File: src/rtl/lock_detect_meter_pkg.sv
// Shared state encoding and sizing helper for the lock-detect meter.
package lock_detect_meter_pkg;

  typedef enum logic [1:0] {
    LD_ST_UNLOCKED = 2'd0,
    LD_ST_ACQUIRE  = 2'd1,
    LD_ST_LOCKED   = 2'd2
  } ld_state_t;

  // Bits needed to hold a window-run counter that reaches n.
  function automatic int ld_cnt_width(input int n);
    return (n < 2) ? 1 : $clog2(n + 1);
  endfunction

endpackage

File: src/rtl/lock_detect_meter_edge_sync.sv
// Two-flop synchroniser followed by a registered rising-edge detector.
// The pulse appears three fpga clocks after the pin edge.
module lock_detect_meter_edge_sync
  import lock_detect_meter_pkg::*;
(
  input  logic clk,
  input  logic rst_n,
  input  logic din,
  output logic pulse
);

  // sync[1:0] resolve metastability, sync[2] holds the previous settled level.
  logic [2:0] sync;

  // Shift the input through the synchroniser and flag a settled 0->1 transition.
  always_ff @(posedge clk or negedge rst_n) begin
    if (!rst_n) begin
      sync  <= 3'b000;
      pulse <= 1'b0;
    end else begin
      sync  <= {sync[1:0], din};
      pulse <= sync[1] & ~sync[2];
    end
  end

endmodule

File: src/rtl/lock_detect_meter.sv
// Lock detector for one ring node: counts feedback edges over a window of
// GATE_REFS reference edges, reports count and signed error, and runs a
// hysteretic lock FSM plus a reference-loss watchdog.
module lock_detect_meter
  import lock_detect_meter_pkg::*;
#(
  parameter int CNT_WIDTH     = 12,
  parameter int GATE_REFS     = 256,
  parameter int TOL           = 2,
  parameter int LOCK_WINS     = 4,
  parameter int UNLOCK_WINS   = 2,
  parameter int TIMEOUT_WIDTH = 16
) (
  input  logic                 fpga_clk_i,
  input  logic                 rst_n_i,
  input  logic                 enable_i,
  input  logic                 ref_i,
  input  logic                 fb_i,
  output logic [CNT_WIDTH-1:0] freq_count_o,
  output logic [CNT_WIDTH:0]   error_o,
  output logic                 meas_valid_o,
  output logic                 locked_o,
  output logic                 ref_lost_o
);

  localparam int GOOD_W = ld_cnt_width(LOCK_WINS);
  localparam int BAD_W  = ld_cnt_width(UNLOCK_WINS);

  localparam logic [CNT_WIDTH-1:0]     CNT_MAX  = '1;
  localparam logic [CNT_WIDTH-1:0]     GATE     = CNT_WIDTH'(GATE_REFS);
  localparam logic [CNT_WIDTH:0]       TOL_V    = (CNT_WIDTH + 1)'(TOL);
  localparam logic [TIMEOUT_WIDTH-1:0] WD_MAX   = '1;
  localparam logic [GOOD_W-1:0]        GOOD_TOP = GOOD_W'(LOCK_WINS - 1);
  localparam logic [BAD_W-1:0]         BAD_TOP  = BAD_W'(UNLOCK_WINS - 1);

  logic                     ref_edge;
  logic                     fb_edge;
  logic [CNT_WIDTH-1:0]     ref_cnt;
  logic [CNT_WIDTH-1:0]     fb_cnt;
  logic                     running;
  logic [TIMEOUT_WIDTH-1:0] wd_cnt;
  ld_state_t                state;
  logic [GOOD_W-1:0]        good_cnt;
  logic [BAD_W-1:0]         bad_cnt;

  logic [CNT_WIDTH-1:0]     fb_final;
  logic [CNT_WIDTH:0]       err_final;
  logic [CNT_WIDTH:0]       err_abs;
  logic                     in_tol;
  logic                     win_close;
  logic                     wd_expire;

  lock_detect_meter_edge_sync u_ref_sync (
    .clk   (fpga_clk_i),
    .rst_n (rst_n_i),
    .din   (ref_i),
    .pulse (ref_edge)
  );

  lock_detect_meter_edge_sync u_fb_sync (
    .clk   (fpga_clk_i),
    .rst_n (rst_n_i),
    .din   (fb_i),
    .pulse (fb_edge)
  );

  // Closing-window count (a coincident fb edge belongs to this window) and tolerance test.
  always_comb begin
    fb_final  = (fb_edge && (fb_cnt != CNT_MAX)) ? fb_cnt + 1'b1 : fb_cnt;
    err_final = {1'b0, fb_final} - {1'b0, GATE};
    err_abs   = err_final[CNT_WIDTH] ? (~err_final + 1'b1) : err_final;
    in_tol    = (fb_final != CNT_MAX) && (err_abs <= TOL_V);
    win_close = running && ref_edge && (ref_cnt == GATE - 1'b1);
    wd_expire = !ref_edge && (wd_cnt == WD_MAX - 1'b1);
  end

  // Window counters and reference-loss watchdog.
  always_ff @(posedge fpga_clk_i or negedge rst_n_i) begin
    if (!rst_n_i) begin
      ref_cnt    <= '0;
      fb_cnt     <= '0;
      running    <= 1'b0;
      wd_cnt     <= '0;
      ref_lost_o <= 1'b0;
    end else if (!enable_i) begin
      ref_cnt    <= '0;
      fb_cnt     <= '0;
      running    <= 1'b0;
      wd_cnt     <= '0;
      ref_lost_o <= 1'b0;
    end else begin
      if (ref_edge) begin
        wd_cnt     <= '0;
        ref_lost_o <= 1'b0;
      end else if (wd_cnt != WD_MAX) begin
        wd_cnt <= wd_cnt + 1'b1;
      end
      if (wd_expire) begin
        ref_lost_o <= 1'b1;
        running    <= 1'b0;
        ref_cnt    <= '0;
        fb_cnt     <= '0;
      end else if (!running) begin
        // The first ref edge only marks the window start; earlier fb edges are dropped.
        if (ref_edge) begin
          running <= 1'b1;
          ref_cnt <= '0;
          fb_cnt  <= '0;
        end
      end else if (win_close) begin
        ref_cnt <= '0;
        fb_cnt  <= '0;
      end else begin
        if (ref_edge) ref_cnt <= ref_cnt + 1'b1;
        if (fb_edge && (fb_cnt != CNT_MAX)) fb_cnt <= fb_cnt + 1'b1;
      end
    end
  end

  // Lock FSM with registered measurement and lock outputs, stepped once per window.
  always_ff @(posedge fpga_clk_i or negedge rst_n_i) begin
    if (!rst_n_i) begin
      state        <= LD_ST_UNLOCKED;
      good_cnt     <= '0;
      bad_cnt      <= '0;
      freq_count_o <= '0;
      error_o      <= '0;
      meas_valid_o <= 1'b0;
      locked_o     <= 1'b0;
    end else if (!enable_i) begin
      state        <= LD_ST_UNLOCKED;
      good_cnt     <= '0;
      bad_cnt      <= '0;
      meas_valid_o <= 1'b0;
      locked_o     <= 1'b0;
    end else begin
      meas_valid_o <= win_close;
      if (wd_expire) begin
        state    <= LD_ST_UNLOCKED;
        good_cnt <= '0;
        bad_cnt  <= '0;
        locked_o <= 1'b0;
      end else if (win_close) begin
        freq_count_o <= fb_final;
        error_o      <= err_final;
        case (state)
          LD_ST_UNLOCKED: begin
            if (in_tol) begin
              state    <= LD_ST_ACQUIRE;
              good_cnt <= GOOD_W'(1);
            end
          end
          LD_ST_ACQUIRE: begin
            if (!in_tol) begin
              state    <= LD_ST_UNLOCKED;
              good_cnt <= '0;
            end else if (good_cnt == GOOD_TOP) begin
              state    <= LD_ST_LOCKED;
              good_cnt <= '0;
              bad_cnt  <= '0;
              locked_o <= 1'b1;
            end else begin
              good_cnt <= good_cnt + 1'b1;
            end
          end
          LD_ST_LOCKED: begin
            if (in_tol) begin
              bad_cnt <= '0;
            end else if (bad_cnt == BAD_TOP) begin
              state    <= LD_ST_UNLOCKED;
              bad_cnt  <= '0;
              locked_o <= 1'b0;
            end else begin
              bad_cnt <= bad_cnt + 1'b1;
            end
          end
          default: begin
            state    <= LD_ST_UNLOCKED;
            good_cnt <= '0;
            bad_cnt  <= '0;
            locked_o <= 1'b0;
          end
        endcase
      end
    end
  end

endmodule
File: config.mk
export PLATFORM = ihp-sg13g2
export DESIGN_NAME = lock_detect_meter
export DESIGN_NICKNAME = d
export VERILOG_FILES = /design/src/rtl/lock_detect_meter_pkg.sv /design/src/rtl/lock_detect_meter_edge_sync.sv /design/src/rtl/lock_detect_meter.sv
export SDC_FILE = /design/constraint.sdc
export NUM_CORES = 1
export LEC_CHECK = 0
export BUFFER_PORTS_ARGS = -buffer_cell sg13g2_buf_4
export CAP_MARGIN = 20
export CORE_ASPECT_RATIO = 0.75
export CORE_UTILIZATION = 30
export DETAILED_ROUTE_END_ITERATION = 12
export GPL_TIMING_DRIVEN = 1
export SYNTH_ARGS = -nofsm -noshare
export SYNTH_HDL_FRONTEND = slang
export SYNTH_SLANG_ARGS = --single-unit
File: constraint.sdc
create_clock -name fpga_clk_i -period 1.4 [get_ports fpga_clk_i]
set_clock_uncertainty 0.05 [all_clocks]
set_input_delay 0.14 -clock fpga_clk_i [delete_from_list [all_inputs] [get_ports fpga_clk_i]]
set_output_delay 0.14 -clock fpga_clk_i [all_outputs]
set_load 0.005 [all_outputs]
* Word-level counts from Yosys, hierarchy flattened
Index checks and enable logic that the tools add are counted.
Cells by class: add/subtract/negate cells 7, order comparisons 1, equal/unequal tests 22, mux-type cells 55, bitwise operators 6, reductions and logical operators 13
Operator list (count):
- 2-to-1 mux 12 bit | 11
- 2-to-1 mux 16 bit | 3
- 2-to-1 mux 2 bit | 15
- adder 12 x 1 -> 12 bit, second input constant | 2
- != test 12 bit, second input constant | 2
- != test 4 bit, second input constant | 5
- 2-to-1 mux 3 bit | 6
- adder 16 x 1 -> 16 bit, second input constant | 1
- equality test 16 bit, second input constant | 1
- != test 16 bit, second input constant | 1
- 2-to-1 mux 1 bit | 15
- adder 13 x 1 -> 13 bit, second input constant | 1
- <= comparator 13 x 2 -> 1 bit, second input constant | 1
- 2-to-1 mux 13 bit | 1
- inverter 13 bit | 1
- subtractor 12 x 9 -> 13 bit, second input constant | 1
- equality test 12 x 8 -> 1 bit, second input constant | 1
- case mux 2 bit (3 select lines) | 2
- != test 3 x 1 -> 1 bit, second input constant | 3
- case mux 3 bit (3 select lines) | 1
- != test 4 x 1 -> 1 bit, second input constant | 2
- != test 3 bit, second input constant | 2
- AND reduction 3 bit | 2
- AND reduction 6 bit | 1
- 15 further kinds | 23
Word-level totals: bits in registers 84, bits of input ports 5, output and inout port bits 28, word-level logic and storage cells 120

* Longest topological paths before layout
Gate-level depths: netlist (run 1).
depth after elaboration 14, depth in mapped cells 9, gate-level depth less buffers 7

* Hierarchy
A second synthesis (run 1) with hierarchy kept.
Second synthesis, totals: cell total of the unflattened synthesis 473, area total of the unflattened synthesis 7627.4 um^2
Modules (own cells, without submodules):
- lock_detect_meter | times used 1, cells each 463, area each 7210.0 um^2, sequential area each 3331.2 um^2
- lock_detect_meter_edge_sync | times used 2, cells each 5, area each 208.7 um^2, sequential area each 196.0 um^2

* Worst setup path before layout (run 1)
No wires, ideal clock.
path kind register -> register, start point reg wd_cnt[9], end point reg ref_cnt[11], setup time 120 ps, arrival time 1298 ps, data required time 1230 ps, slack -68 ps, cell stages (with the launch flop) 9, buffers on the path 1, clock period less this slack 1468 ps, cell sequence dfrbpq_1 nand4_1 nor4_2 a21oi_2 buf_4 a21oi_2 nand4_1 xor2_1 nor2_2
On the way: word-level cells in the longest chain between the ends 4, elaborated cells between the ends (all ways) 7, classes of those cells eq/ne (3); mux (2); reduce/logical (2)
Ends and longest elaborated chain:
- start: declaration | RTL line lock_detect_meter.sv:41 | logic [TIMEOUT_WIDTH-1:0] wd_cnt;
- start signal: assignment | RTL line lock_detect_meter.sv:96 | wd_cnt <= wd_cnt + 1'b1;
- equality test 16 bit (*) | RTL line lock_detect_meter.sv:74 | wd_expire = !ref_edge && (wd_cnt == WD_MAX - 1'b1);
- logical AND 1 bit (*) | RTL line lock_detect_meter.sv:74
- != test 4 x 1 -> 1 bit (no line) or 2-to-1 mux 12 bit (tied branches)
- AND reduction 2 bit (no line) or 2-to-1 mux 12 bit (tied branches)
- end signal: assignment | RTL line lock_detect_meter.sv:114 | if (ref_edge) ref_cnt <= ref_cnt + 1'b1;
- end: declaration | RTL line lock_detect_meter.sv:38 | logic [CNT_WIDTH-1:0] ref_cnt;
Mark *: on every way between the ends. The rest lies on a longest branch, timed or not. A chain may end at the register's enable or synchronous reset.

* Worst setup path in the final report (run 1)
start point reg ref_cnt[6], end point reg state[1]
On the way: word-level cells in the longest chain between the ends 4
Ends and longest elaborated chain:
- equality test 12 x 8 -> 1 bit | RTL line lock_detect_meter.sv:73 | win_close = running && ref_edge && (ref_cnt == GATE - 1'b1);
- logical AND 1 bit | RTL line lock_detect_meter.sv:73
- != test 3 x 1 -> 1 bit (no line)
- AND reduction 5 bit (no line)
- end signal: assignment | RTL line lock_detect_meter.sv:123 | state <= LD_ST_UNLOCKED;
- end signal: assignment | RTL line lock_detect_meter.sv:131 | state <= LD_ST_UNLOCKED;
- end signal: assignment | RTL line lock_detect_meter.sv:139 | state <= LD_ST_UNLOCKED;
- end: declaration | RTL line lock_detect_meter.sv:42 | ld_state_t state;
Every way passes these cells.

==> results of run 1 <==
power breakdown:
| part | switching [W] | total [W] | internal (W) |
|---|---|---|---|
| Clock | 0.000761 | 0.00257 | 0.00180 |
| Sequential | 0.00000802 | 0.00296 | 0.00296 |
| Combinational | 0.0000982 | 0.000167 | 0.0000682 |
| Total | 0.000867 | 0.00570 | 0.00483 |
placed cells by master, fill, tap and decap left out, types with 12 or more instances in the layout:
cell,n
buf_1,151
dfrbpq_1,67
nor2_1,44
nand2_1,39
o21ai_1,38
buf_4,32
nand3_1,22
buf_2,19
inv_1,18
a21oi_1,16
buf_16,16
buf_8,14
nand4_1,13
xor2_1,13
xnor2_1,12
per-stage QoR:
stage / instance area (µm²) / instances / setup WS (ps) / total power (W)
floorplan: 6980 / 420 / -1.99 / 0.00304
finish: 9790 / 633 / -92.7 / 0.00570
global route: 9790 / 633 / -211 / 0.00586
detailed placement: 8130 / 546 / -112 / 0.00312
global placement: 8130 / 546 / -27.4 / 0.00312
CTS: 9390 / 605 / -64.7 / 0.00572
logic make-up after synthesis:
kind of cell	after synthesis	synth area share, %
flops	76	53.6
mux	7	1.83
compound gates	80	11.3
buf+inv	40	4.33
simple gates	192	23.8
xor+xnor	25	5.22
layout make-up:
class                   count  area (µm²)
fillers                  1368       12700
flip-flops and latches     76        3740
multi-input cells         304        3110
repair buffers            207        2010
clock buffers              28         829
inverters                  14        76.2
clock inverters             4        21.8
worst paths after layout:
path | startpoint | to | slack, ps
max | ref_cnt[6]$_DFFE_PN0P_ | state[1]$_DFFE_PN0P_ | -90
min | enable_i | wd_cnt[15]$_DFFE_PN0P_ | 40
max reg2reg | ref_cnt[6]$_DFFE_PN0P_ | state[1]$_DFFE_PN0P_ | -90
min reg2reg | u_fb_sync.sync[0]$_DFF_PN0_ | u_fb_sync.sync[1]$_DFF_PN0_ | 140
max in group asynchronous | rst_n_i | freq_count_o[6]$_DFFE_PN0P_ | 500
min in group asynchronous | rst_n_i | u_fb_sync.sync[1]$_DFF_PN0_ | 350
state kept, by name (all words and copies together) (netlist names):
register	count
freq_count_o	12
fb_cnt	12
good_cnt	3
state	2
meas_valid_o	1
running	1
u_ref_sync.sync	3
locked_o	1
u_fb_sync.pulse	1
wd_cnt	16
u_fb_sync.sync	3
error_o	5
bad_cnt	2
ref_lost_o	1
ref_cnt	12
u_ref_sync.pulse	1
what timing repair did:
item,in CTS,in global routing
setup buffers,24,32
hold buffers,3,0
pin swaps,21,33
gates resized for setup,25,42
endpoints found under the hold margin,3,0
endpoints found under the setup margin,34,56
worst max-delay path, delay by kind of cell (launching register included):
family	cells	cell delay [ps]
simple gates	5	630
buf+inv	3	360
flops	1	180
compound gates	2	150
per-layer routing:
metal	track usage (%)	up-vias	share of wire, %
Metal1	-	1907	-
Metal2	12.2	1590	53
Metal3	8.96	51	45
Metal4	0	0	1.5
Metal5	0	-	0
==> key figures, run 1 <==
Status
  • Status: finished, violations left
  • Failing checks: max-fanout violations, negative setup slack

Setup path
  • CP max stage cell: nor4_2
  • Max Fanout on Critical Path: 4
  • Kind of end point of the critical path: register
  • Most frequent cell on the critical path: buf_2
  • CP Data Required Time: 1520 ps
  • Worst stage delay on the critical path: 190 ps
  • Worst R2R Path Depth: 10
  • CP Launch Type: register
  • CP arrival: 1610 ps
  • Critical path class: register to register
  • Cell chain of the critical path: nand4_1, nor4_2, buf_2, nand4_1, buf_2, buf_2, nand2_2, and2_1, a21o_1, o21ai_1

Placed design
  • HPWL after DPL: 9.69 mm
  • Port bufs: 32
  • Gpl congestion: 0.470

Timing
  • Hold slack: 44.1 ps
  • F_max: 670 MHz
  • RSZ-0062 raised after global routing: yes
  • Slew Limit Fails: 0
  • Final setup fails: 36
  • Slew @ Worst Pin: 278 ps
  • Hold Vio Cnt, Final: 0
  • Rel. slew slack: 88.9%
  • Fin crit period: 1490 ps
  • Final worst path period share: 107%
  • Max-fanout violation count: 1
  • Fin Setup TNS: -1490 ps
  • Final setup margin: -92.7 ps

Routing
  • Pre-antenna DRT Iters: 4
  • Routed length on Metal4: 205 µm
  • Vias/cell: 5.61
  • Wl on Metal2: 7.23 mm
  • Residual DRC: 0
  • Detailed Route WL: 13.6 mm
  • Routed Antenna Nets: 0
  • Metal3 WL: 6.15 mm
  • Starting DRC count in detailed routing: 146
  • WL per Instance: 21.5 µm
  • Total number of vias: 3548

Global routing
  • Largest net degree at the start of global routing: 17
  • Total track usage: 5.21%
  • Initial antenna violation count: 0
  • Vias in the first global route: 3609
  • Global-route wire length before repair: 21.5 mm
  • Global route total overflow: 0

CTS
  • Clk buf depth: 2
  • CTS Buf Count: 17
  • CTS tree: done
  • H-tree Lvls: 4
  • Clk sinks: 76
  • CTS clk-pin slew, worst paths: 30 ps
  • Clk Latency, worst-skew pair: 300 ps
  • Root buffer cell: buf_8

Yosys
  • Yosys cell types: 30
  • Synth area leaders: dfrbpq_1, nor2_1, o21ai_1, nand2_1, a21oi_1
  • Synth top cells by count: dfrbpq_1, nor2_1, nand2_1, o21ai_1, a21oi_1
  • Syn Area/Cell: 16.5 µm²
  • Dominant cell type by area after synthesis: dfrbpq_1
  • Yosys warning count: 1
  • Post-synth top area share: 53.6%
  • Post-Syn Nets: 425
  • Most numerous cell in the Yosys netlist: dfrbpq_1
  • Seq/Total Area, Yosys: 53.6%
  • #FFs+latches synth: 76
  • Mapped Cells: 420
  • Cell Area, Synth: 6950 µm²
  • Top_reg_cell synth: dfrbpq_1

Final layout
  • Antenna cells: 0
  • Nets: 625
  • Area Growth Syn to Fin: 40.8%
  • Proportion of layout cells with a drive suffix above 1: 20.7%
  • Post-layout util: 43.5%

Worst hold path
  • Worst hold path type: primary input to register
  • Worst Hold Depth: 3

Floorplan
  • Height of the die: 167 µm
  • # IOs: 33
  • Core Rows: 34
  • Core region area: 22500 µm²
  • DIE WIDTH: 211 µm
  • Starting Density: 30.9%
  • Well-Tap Cells: 0
  • DIE AREA: 35200 µm²

Power
  • Power Dens Cells: 582 nW/µm²
  • LEAKAGE: 860 nW
  • Peak supply drop: 42200 µV

Flow run
  • MaxCap Viol Count: 0
Note: power is estimated with default switching activity, not from simulation.
==> run 2, diff against run 1 <==
--- a/config.mk
+++ b/config.mk
@@ -8,8 +8,8 @@
 export BUFFER_PORTS_ARGS = -buffer_cell sg13g2_buf_4
 export CAP_MARGIN = 20
-export CORE_ASPECT_RATIO = 0.75
 export CORE_UTILIZATION = 30
 export DETAILED_ROUTE_END_ITERATION = 12
 export GPL_TIMING_DRIVEN = 1
+export SLEW_MARGIN = 10
 export SYNTH_ARGS = -nofsm -noshare
 export SYNTH_HDL_FRONTEND = slang
==> constraint.sdc (replaced) <==
create_clock -name fpga_clk_i -period 1.4 [get_ports fpga_clk_i]
set_clock_uncertainty 0.05 [all_clocks]
set_input_delay 0.35 -clock fpga_clk_i [delete_from_list [all_inputs] [get_ports fpga_clk_i]]
set_output_delay 0.35 -clock fpga_clk_i [all_outputs]
set_load 0.005 [all_outputs]
==> run 2 against run 1 <==
  * The flow still finishes with violations (max-fanout violations, negative setup slack)
  * Non-clock buffer count is 33 lower
  * Cell count is 5.2% lower
  * Core utilization is 0.84 points lower
  * Largest cell class unchanged
  * Combinational power is 11% lower
  * First-iteration DRC count is 18% higher
  * Clock-buffer cell count stayed put
  * Highest routed layer unchanged
  * Global-route usage is 0.12 points lower
  * Register-to-register slack better by 40 ps
  * Via count is 0.70% lower
  * Hold slack better by 48 ps
  * Die area is 0.31% lower
  * Worst setup slack better by 44 ps
==> key figures, run 2 (synthesis gave the netlist of run 1 again) <==
Power
  • Total chip power: 0.00566 W
  • Combinational power share: 2.6%
  • Power Dens Cells: 594 nW/µm²
  • Sw frac: 14.8%
  • Power Internal: 0.00482 W
  • Peak supply drop: 12800 µV
  • Clock share of power: 44.9%
  • Sequential power share: 52.4%
  • Switching power total: 0.000837 W
  • LEAKAGE: 865 nW

CTS
  • Root buffer cell: buf_8
  • Clk sinks: 76
  • Cts hold-fix bufs: 0
  • CTS clk-pin slew, worst paths: 30 ps
  • CTS Buf Count: 17
  • Clk buf depth: 2
  • CTS tree: done
  • H-tree Lvls: 4
  • Clk Latency, worst-skew pair: 300 ps

Timing
  • Fin crit period: 1450 ps
  • Final worst path period share: 103%
  • RSZ-0062 raised after global routing: yes
  • Final setup margin: -48.9 ps
  • Hold Vio Cnt, Final: 0
  • Max-fanout violation count: 1
  • Slew Limit Fails: 0
  • F_max: 690 MHz
  • Final setup fails: 16
  • Rel. slew slack: 82.7%
  • Slew @ Worst Pin: 434 ps
  • Hold slack: 91.8 ps

Placed design
  • Gpl congestion: 0.451
  • HPWL after DPL: 9.44 mm
  • DP Area: 8120 µm²
  • Port bufs: 32

Global routing
  • Largest net degree at the start of global routing: 17
  • Vias in the first global route: 3496
  • Initial antenna violation count: 0
  • Global-route wire length before repair: 20.8 mm
  • Global route total overflow: 0
  • Total track usage: 5.10%

Floorplan
  • Core region area: 22400 µm²
  • Starting Density: 31.1%
  • Well-Tap Cells: 0
  • DIE WIDTH: 187 µm
  • Core Rows: 39
  • # IOs: 33
  • Height of the die: 187 µm
  • DIE AREA: 35000 µm²

Final layout
  • Filler instances: 1347
  • Most frequent cells in the layout: buf_1, dfrbpq_1, nor2_1, nand2_1, o21ai_1
  • Most common cell after layout, fill and taps aside: buf_1
  • Post-layout util: 42.6%
  • Design area: 9530 µm²
  • Nets: 592
  • Area Growth Syn to Fin: 37.1%
  • Proportion of layout cells with a drive suffix above 1: 22.5%
  • Antenna cells: 0
  • Max reg flops: 16
  • Biggest register: wd_cnt

Routing
  • WL per Instance: 22.0 µm
  • Total number of vias: 3523
  • Vias/cell: 5.87
  • Detailed Route WL: 13.2 mm
  • Routed Antenna Nets: 0
  • Pre-antenna DRT Iters: 4
  • Residual DRC: 0
  • Starting DRC count in detailed routing: 172

Status
  • Failing checks: max-fanout violations, negative setup slack
  • Status: finished, violations left

Setup path
  • Worst Setup SP: fb_cnt[3]$_DFFE_PN0P_
  • Critical path class: register to register
  • CP Launch Type: register
  • CP Data Required Time: 1510 ps
  • Worst R2R Path Depth: 9
  • Max Fanout on Critical Path: 6
  • Reg2Reg Launch Point: fb_cnt[3]$_DFFE_PN0P_
  • CP arrival: 1560 ps
  • Kind of end point of the critical path: register

Flow run
  • MaxCap Viol Count: 0

Worst hold path
  • Worst Hold Depth: 1
  • Worst hold path type: primary input to register
  • Hold path start: ref_i
-- run 2: layout make-up --
| class | count | area [µm²] | area share, % |
|---|---|---|---|
| clock inverter | 4 | 21.8 | 0.228 |
| clock buffer | 28 | 829 | 8.70 |
| timing repair buffer | 174 | 1730 | 18.2 |
| inverter | 14 | 76.2 | 0.800 |
| sequential | 76 | 3740 | 39.3 |
| multi-input combinational | 304 | 3120 | 32.8 |
-- run 2: routing by layer --
metal / track usage (%) / vias to the layer above / wire, µm
Metal4: 0 / 0 / 317
Metal2: 12.9 / 1603 / 7270
Metal5: 0 / - / 0
Metal3: 7.96 / 77 / 5630
Metal1: - / 1843 / -
-- run 2: final timing paths --
check	to	slack (ps)
hold reg to reg	u_ref_sync.sync[1]$_DFF_PN0_	140
setup reg to reg	state[1]$_DFFE_PN0P_	-50
min in group asynchronous	wd_cnt[14]$_DFFE_PN0P_	210
max in group asynchronous	freq_count_o[3]$_DFFE_PN0P_	730
setup / recovery	state[1]$_DFFE_PN0P_	-50
hold / removal	u_ref_sync.sync[0]$_DFF_PN0_	90
-- run 2: worst max-delay path, stage by stage, from the launching register on --
cell	delay, ps
dfrbpq_2	200
buf_2	90
or2_1	110
o21ai_1	90
a22oi_1	120
nor4_2	160
a22oi_1	140
buf_8	120
nand2b_2	140
o21ai_1	100
-- run 2: what timing repair did --
action / CTS / global route
setup endpoints to repair: 36 / 56
pin swaps: 16 / 32
resized for setup: 18 / 44
setup buffers: 23 / 14
-- run 2: through the flow --
| step | std cells | setup TNS [ps] | setup WS [ps] |
|---|---|---|---|
| after global placement | 534 | -251 | -64.8 |
| after detailed placement | 534 | -613 | -115 |
| after global routing | 600 | -4640 | -155 |
| final | 600 | -404 | -48.9 |
| after floorplan | 420 | -1.99 | -1.99 |
| after CTS | 589 | -676 | -57.8 |
-- run 2: power by group through the flow --
stage / registers [W] / logic, W / clock network [W]
after floorplan: 0.00299 / 0.0000548 / 0
after detailed placement: 0.00299 / 0.000122 / 0
after global routing: 0.00297 / 0.000164 / 0.00267
after global placement: 0.00299 / 0.000119 / 0
after CTS: 0.00296 / 0.000126 / 0.00258
final: 0.00297 / 0.000149 / 0.00254
==> run 3, diff against run 2 <==
- ABC_AREA: default -> 1
==> run 3 against run 2 <==
  * The flow still finishes with violations (max-fanout violations, negative setup slack)
  * Largest cell class unchanged
  * Sequential share of layout area fell by 2.1 points
  * Maximum frequency down 23%
  * Synthesized cell count up 1.4%
  * Largest power group unchanged
  * Non-clock buffer count grew 51
  * Register-to-register slack got worse by 430 ps
  * Critical path depth grew 8
  * Highest routed layer unchanged
  * Design area is 5.6% higher
  * Clock-buffer cell count is the same
==> key figures, run 3 <==
Status
  • Status: finished, violations left
  • Failing checks: max-fanout violations, negative setup slack

Setup path
  • CP Data Required Time: 1530 ps
  • Reg2Reg Launch Point: fb_cnt[2]$_DFFE_PN0P_
  • Worst Setup EP: locked_o$_DFFE_PN0P_
  • Kind of end point of the critical path: register
  • R2R Setup Slk: -480 ps
  • Max Fanout on Critical Path: 4
  • CP arrival: 2020 ps
  • Critical path class: register to register
  • CP Launch Type: register
  • Worst R2R Path Depth: 17
  • FF-to-FF End: locked_o$_DFFE_PN0P_
  • Worst Setup SP: fb_cnt[2]$_DFFE_PN0P_

Global routing
  • Vias in the first global route: 3647
  • Initial antenna violation count: 0
  • Global-route wire length before repair: 22.2 mm
  • Largest net degree at the start of global routing: 17
  • Global route total overflow: 0
  • Total track usage: 5.78%

Floorplan
  • DIE AREA: 33600 µm²
  • Well-Tap Cells: 0
  • Core region area: 21200 µm²
  • DIE WIDTH: 183 µm
  • Core Rows: 38
  • Starting Density: 31.1%
  • Height of the die: 183 µm
  • # IOs: 33

Power
  • Sequential power share: 51.6%
  • Sw frac: 16.0%
  • Combinational power share: 4.4%
  • Clock share of power: 44.0%
  • Power Internal: 0.00492 W
  • LEAKAGE: 770 nW
  • Switching power total: 0.000934 W
  • Power Dens Cells: 581 nW/µm²
  • Peak supply drop: 8150 µV

Routing
  • Pre-antenna DRT Iters: 4
  • Metal3 WL: 5.63 mm
  • Wl on Metal2: 7.97 mm
  • Routed Antenna Nets: 0
  • WL per Instance: 20.9 µm
  • Routed length on Metal4: 455 µm
  • Top Metal Used: Metal4
  • Detailed Route WL: 14.1 mm
  • Residual DRC: 0
  • Vias/cell: 5.32
  • Starting DRC count in detailed routing: 161
  • Total number of vias: 3573

Yosys
  • Yosys warning count: 1
  • #FFs+latches synth: 76
  • Most numerous cell in the Yosys netlist: nand2_1
  • Synth top cells by count: nand2_1, dfrbpq_1, inv_1, nor2_1, o21ai_1
  • Syn Area/Cell: 15.5 µm²
  • Top_reg_cell synth: dfrbpq_1
  • Seq/Total Area, Yosys: 56.3%
  • Yosys cell types: 25
  • Dominant cell type by area after synthesis: dfrbpq_1
  • Post-synth top area share: 56.3%
  • Mapped Cells: 426
  • Cell Area, Synth: 6610 µm²
  • Post-Syn Nets: 431
  • Synth area leaders: dfrbpq_1, nand2_1, nor2_1, o21ai_1, inv_1

Placed design
  • Port bufs: 32
  • Pre-CTS WS: -480 ps
  • HPWL after DPL: 9.69 mm
  • Gpl congestion: 0.469

Final layout
  • Most common cell after layout, fill and taps aside: buf_1
  • Nets: 664
  • Max reg flops: 16
  • Most frequent cells in the layout: buf_1, dfrbpq_1, nand2_1, inv_1, nand2_2
  • Proportion of layout cells with a drive suffix above 1: 34.7%
  • Post-layout util: 47.4%
  • Antenna cells: 0
  • Area Growth Syn to Fin: 52.2%
  • Biggest register: wd_cnt

Timing
  • Final setup fails: 25
  • Rel. slew slack: 89.2%
  • Fin crit period: 1880 ps
  • Hold Vio Cnt, Final: 0
  • Final setup margin: -483 ps
  • Slew @ Worst Pin: 270 ps
  • RSZ-0062 raised after global routing: yes
  • Final worst path period share: 135%
  • Slew Limit Fails: 0
  • Max-fanout violation count: 1
  • F_max: 531 MHz

CTS
  • CTS clk-pin slew, worst paths: 30 ps
  • Clk buf depth: 2
  • Clk Latency, worst-skew pair: 300 ps
  • H-tree Lvls: 4
  • CTS Buf Count: 17
  • Cts hold-fix bufs: 0
  • CTS tree: done
  • Clk sinks: 76
  • Root buffer cell: buf_8

Worst hold path
  • Worst hold path type: primary input to register

Flow run
  • MaxCap Viol Count: 0
## run 3: cell types whose count changed after synthesis, sizes merged, moves of 10 or more
cell | before | now
buf | 26 | 11
a21o | 10 | 0
inv | 14 | 55
nor2b | 7 | 18
xor2 | 13 | 1
a21oi | 27 | 14
nand2 | 46 | 84
nor3 | 18 | 29
## run 3: final cells by class
type	count	area, µm²
fill	1240	11200
multi-input combinational	284	2920
clock buffer	28	829
timing repair buffer	225	2180
sequential	76	3740
clock inverter	4	21.8
inverter	55	365
## run 3: cells by family (layout without fill, tap and decap cells)
kind of cell | Yosys count | count (layout) | share of synthesized area [%]
AO/OA/AOI/OAI | 49 | 49 | 6.75
multiplexers | 5 | 5 | 1.37
XOR/XNOR | 7 | 7 | 1.54
buffers and inverters | 66 | 312 | 5.76
flip-flops | 76 | 76 | 56.3
AND/OR/NAND/NOR | 223 | 223 | 28.2
## run 3: worst min-delay path by stage
stage | startpoint | to | slack (ps) | cells past startpoint
global route | ref_i | u_ref_sync.sync[0]$_DFF_PN0_ | 60 | 1
global placement | u_ref_sync.sync[0]$_DFF_PN0_ | u_ref_sync.sync[1]$_DFF_PN0_ | 140 | 0
finish | ref_i | u_ref_sync.sync[0]$_DFF_PN0_ | 90 | 1
floorplan | u_fb_sync.sync[0]$_DFF_PN0_ | u_fb_sync.sync[1]$_DFF_PN0_ | 130 | 0
CTS | fb_i | u_fb_sync.sync[0]$_DFF_PN0_ | 70 | 1
detailed placement | u_ref_sync.sync[0]$_DFF_PN0_ | u_ref_sync.sync[1]$_DFF_PN0_ | 140 | 0
## run 3: worst max-delay path, cell delays in order (launching register included)
cell,delay [ps]
dfrbpq_1,180
nand3_1,130
nor2_2,90
nand4_1,120
buf_4,120
nor2_2,60
xnor2_1,140
nor2_2,100
buf_2,90
nor3_2,90
nand2_2,70
nand2_2,40
nand2_2,70
o21ai_1,160
buf_1,120
nand2_1,60
nand2_1,40
nand2_1,40
## run 3: per-stage QoR
| stage | hold WS, ps | total power (W) | instances | cell area [µm²] | setup TNS, ps |
|---|---|---|---|---|---|
| 2_1_floorplan | 134 | 0.00311 | 426 | 6700 | -2740 |
| 3_3_place_gp | 135 | 0.00322 | 592 | 8220 | -3440 |
| 3_5_place_dp | 137 | 0.00323 | 592 | 8220 | -5130 |
| 4_1_cts | 72.8 | 0.00583 | 669 | 9540 | -4820 |
| 5_1_grt | 56.2 | 0.00602 | 672 | 10100 | -11480 |
| 6_report | 89.0 | 0.00585 | 672 | 10100 | -5580 |
## run 3: power groups by stage
stage / combinational (W) / sequential [W] / clock [W]
after CTS: 0.000207 / 0.00301 / 0.00261
final: 0.000257 / 0.00302 / 0.00257
after global placement: 0.000189 / 0.00303 / 0
after floorplan: 0.0000713 / 0.00304 / 0
after global routing: 0.000284 / 0.00302 / 0.00272
after detailed placement: 0.000195 / 0.00304 / 0
## run 3: metal layers
metal,vias up,track usage [%]
Metal5,-,0
Metal4,0,0.0801
Metal3,76,8.76
Metal2,1579,15.0
Metal1,1918,-
## run 3: repair_timing
action	CTS	global route
gates resized for setup	34	114
setup buffers	54	30
endpoints found under the hold margin	0	0
endpoints found under the setup margin	31	65
pin swaps	29	51
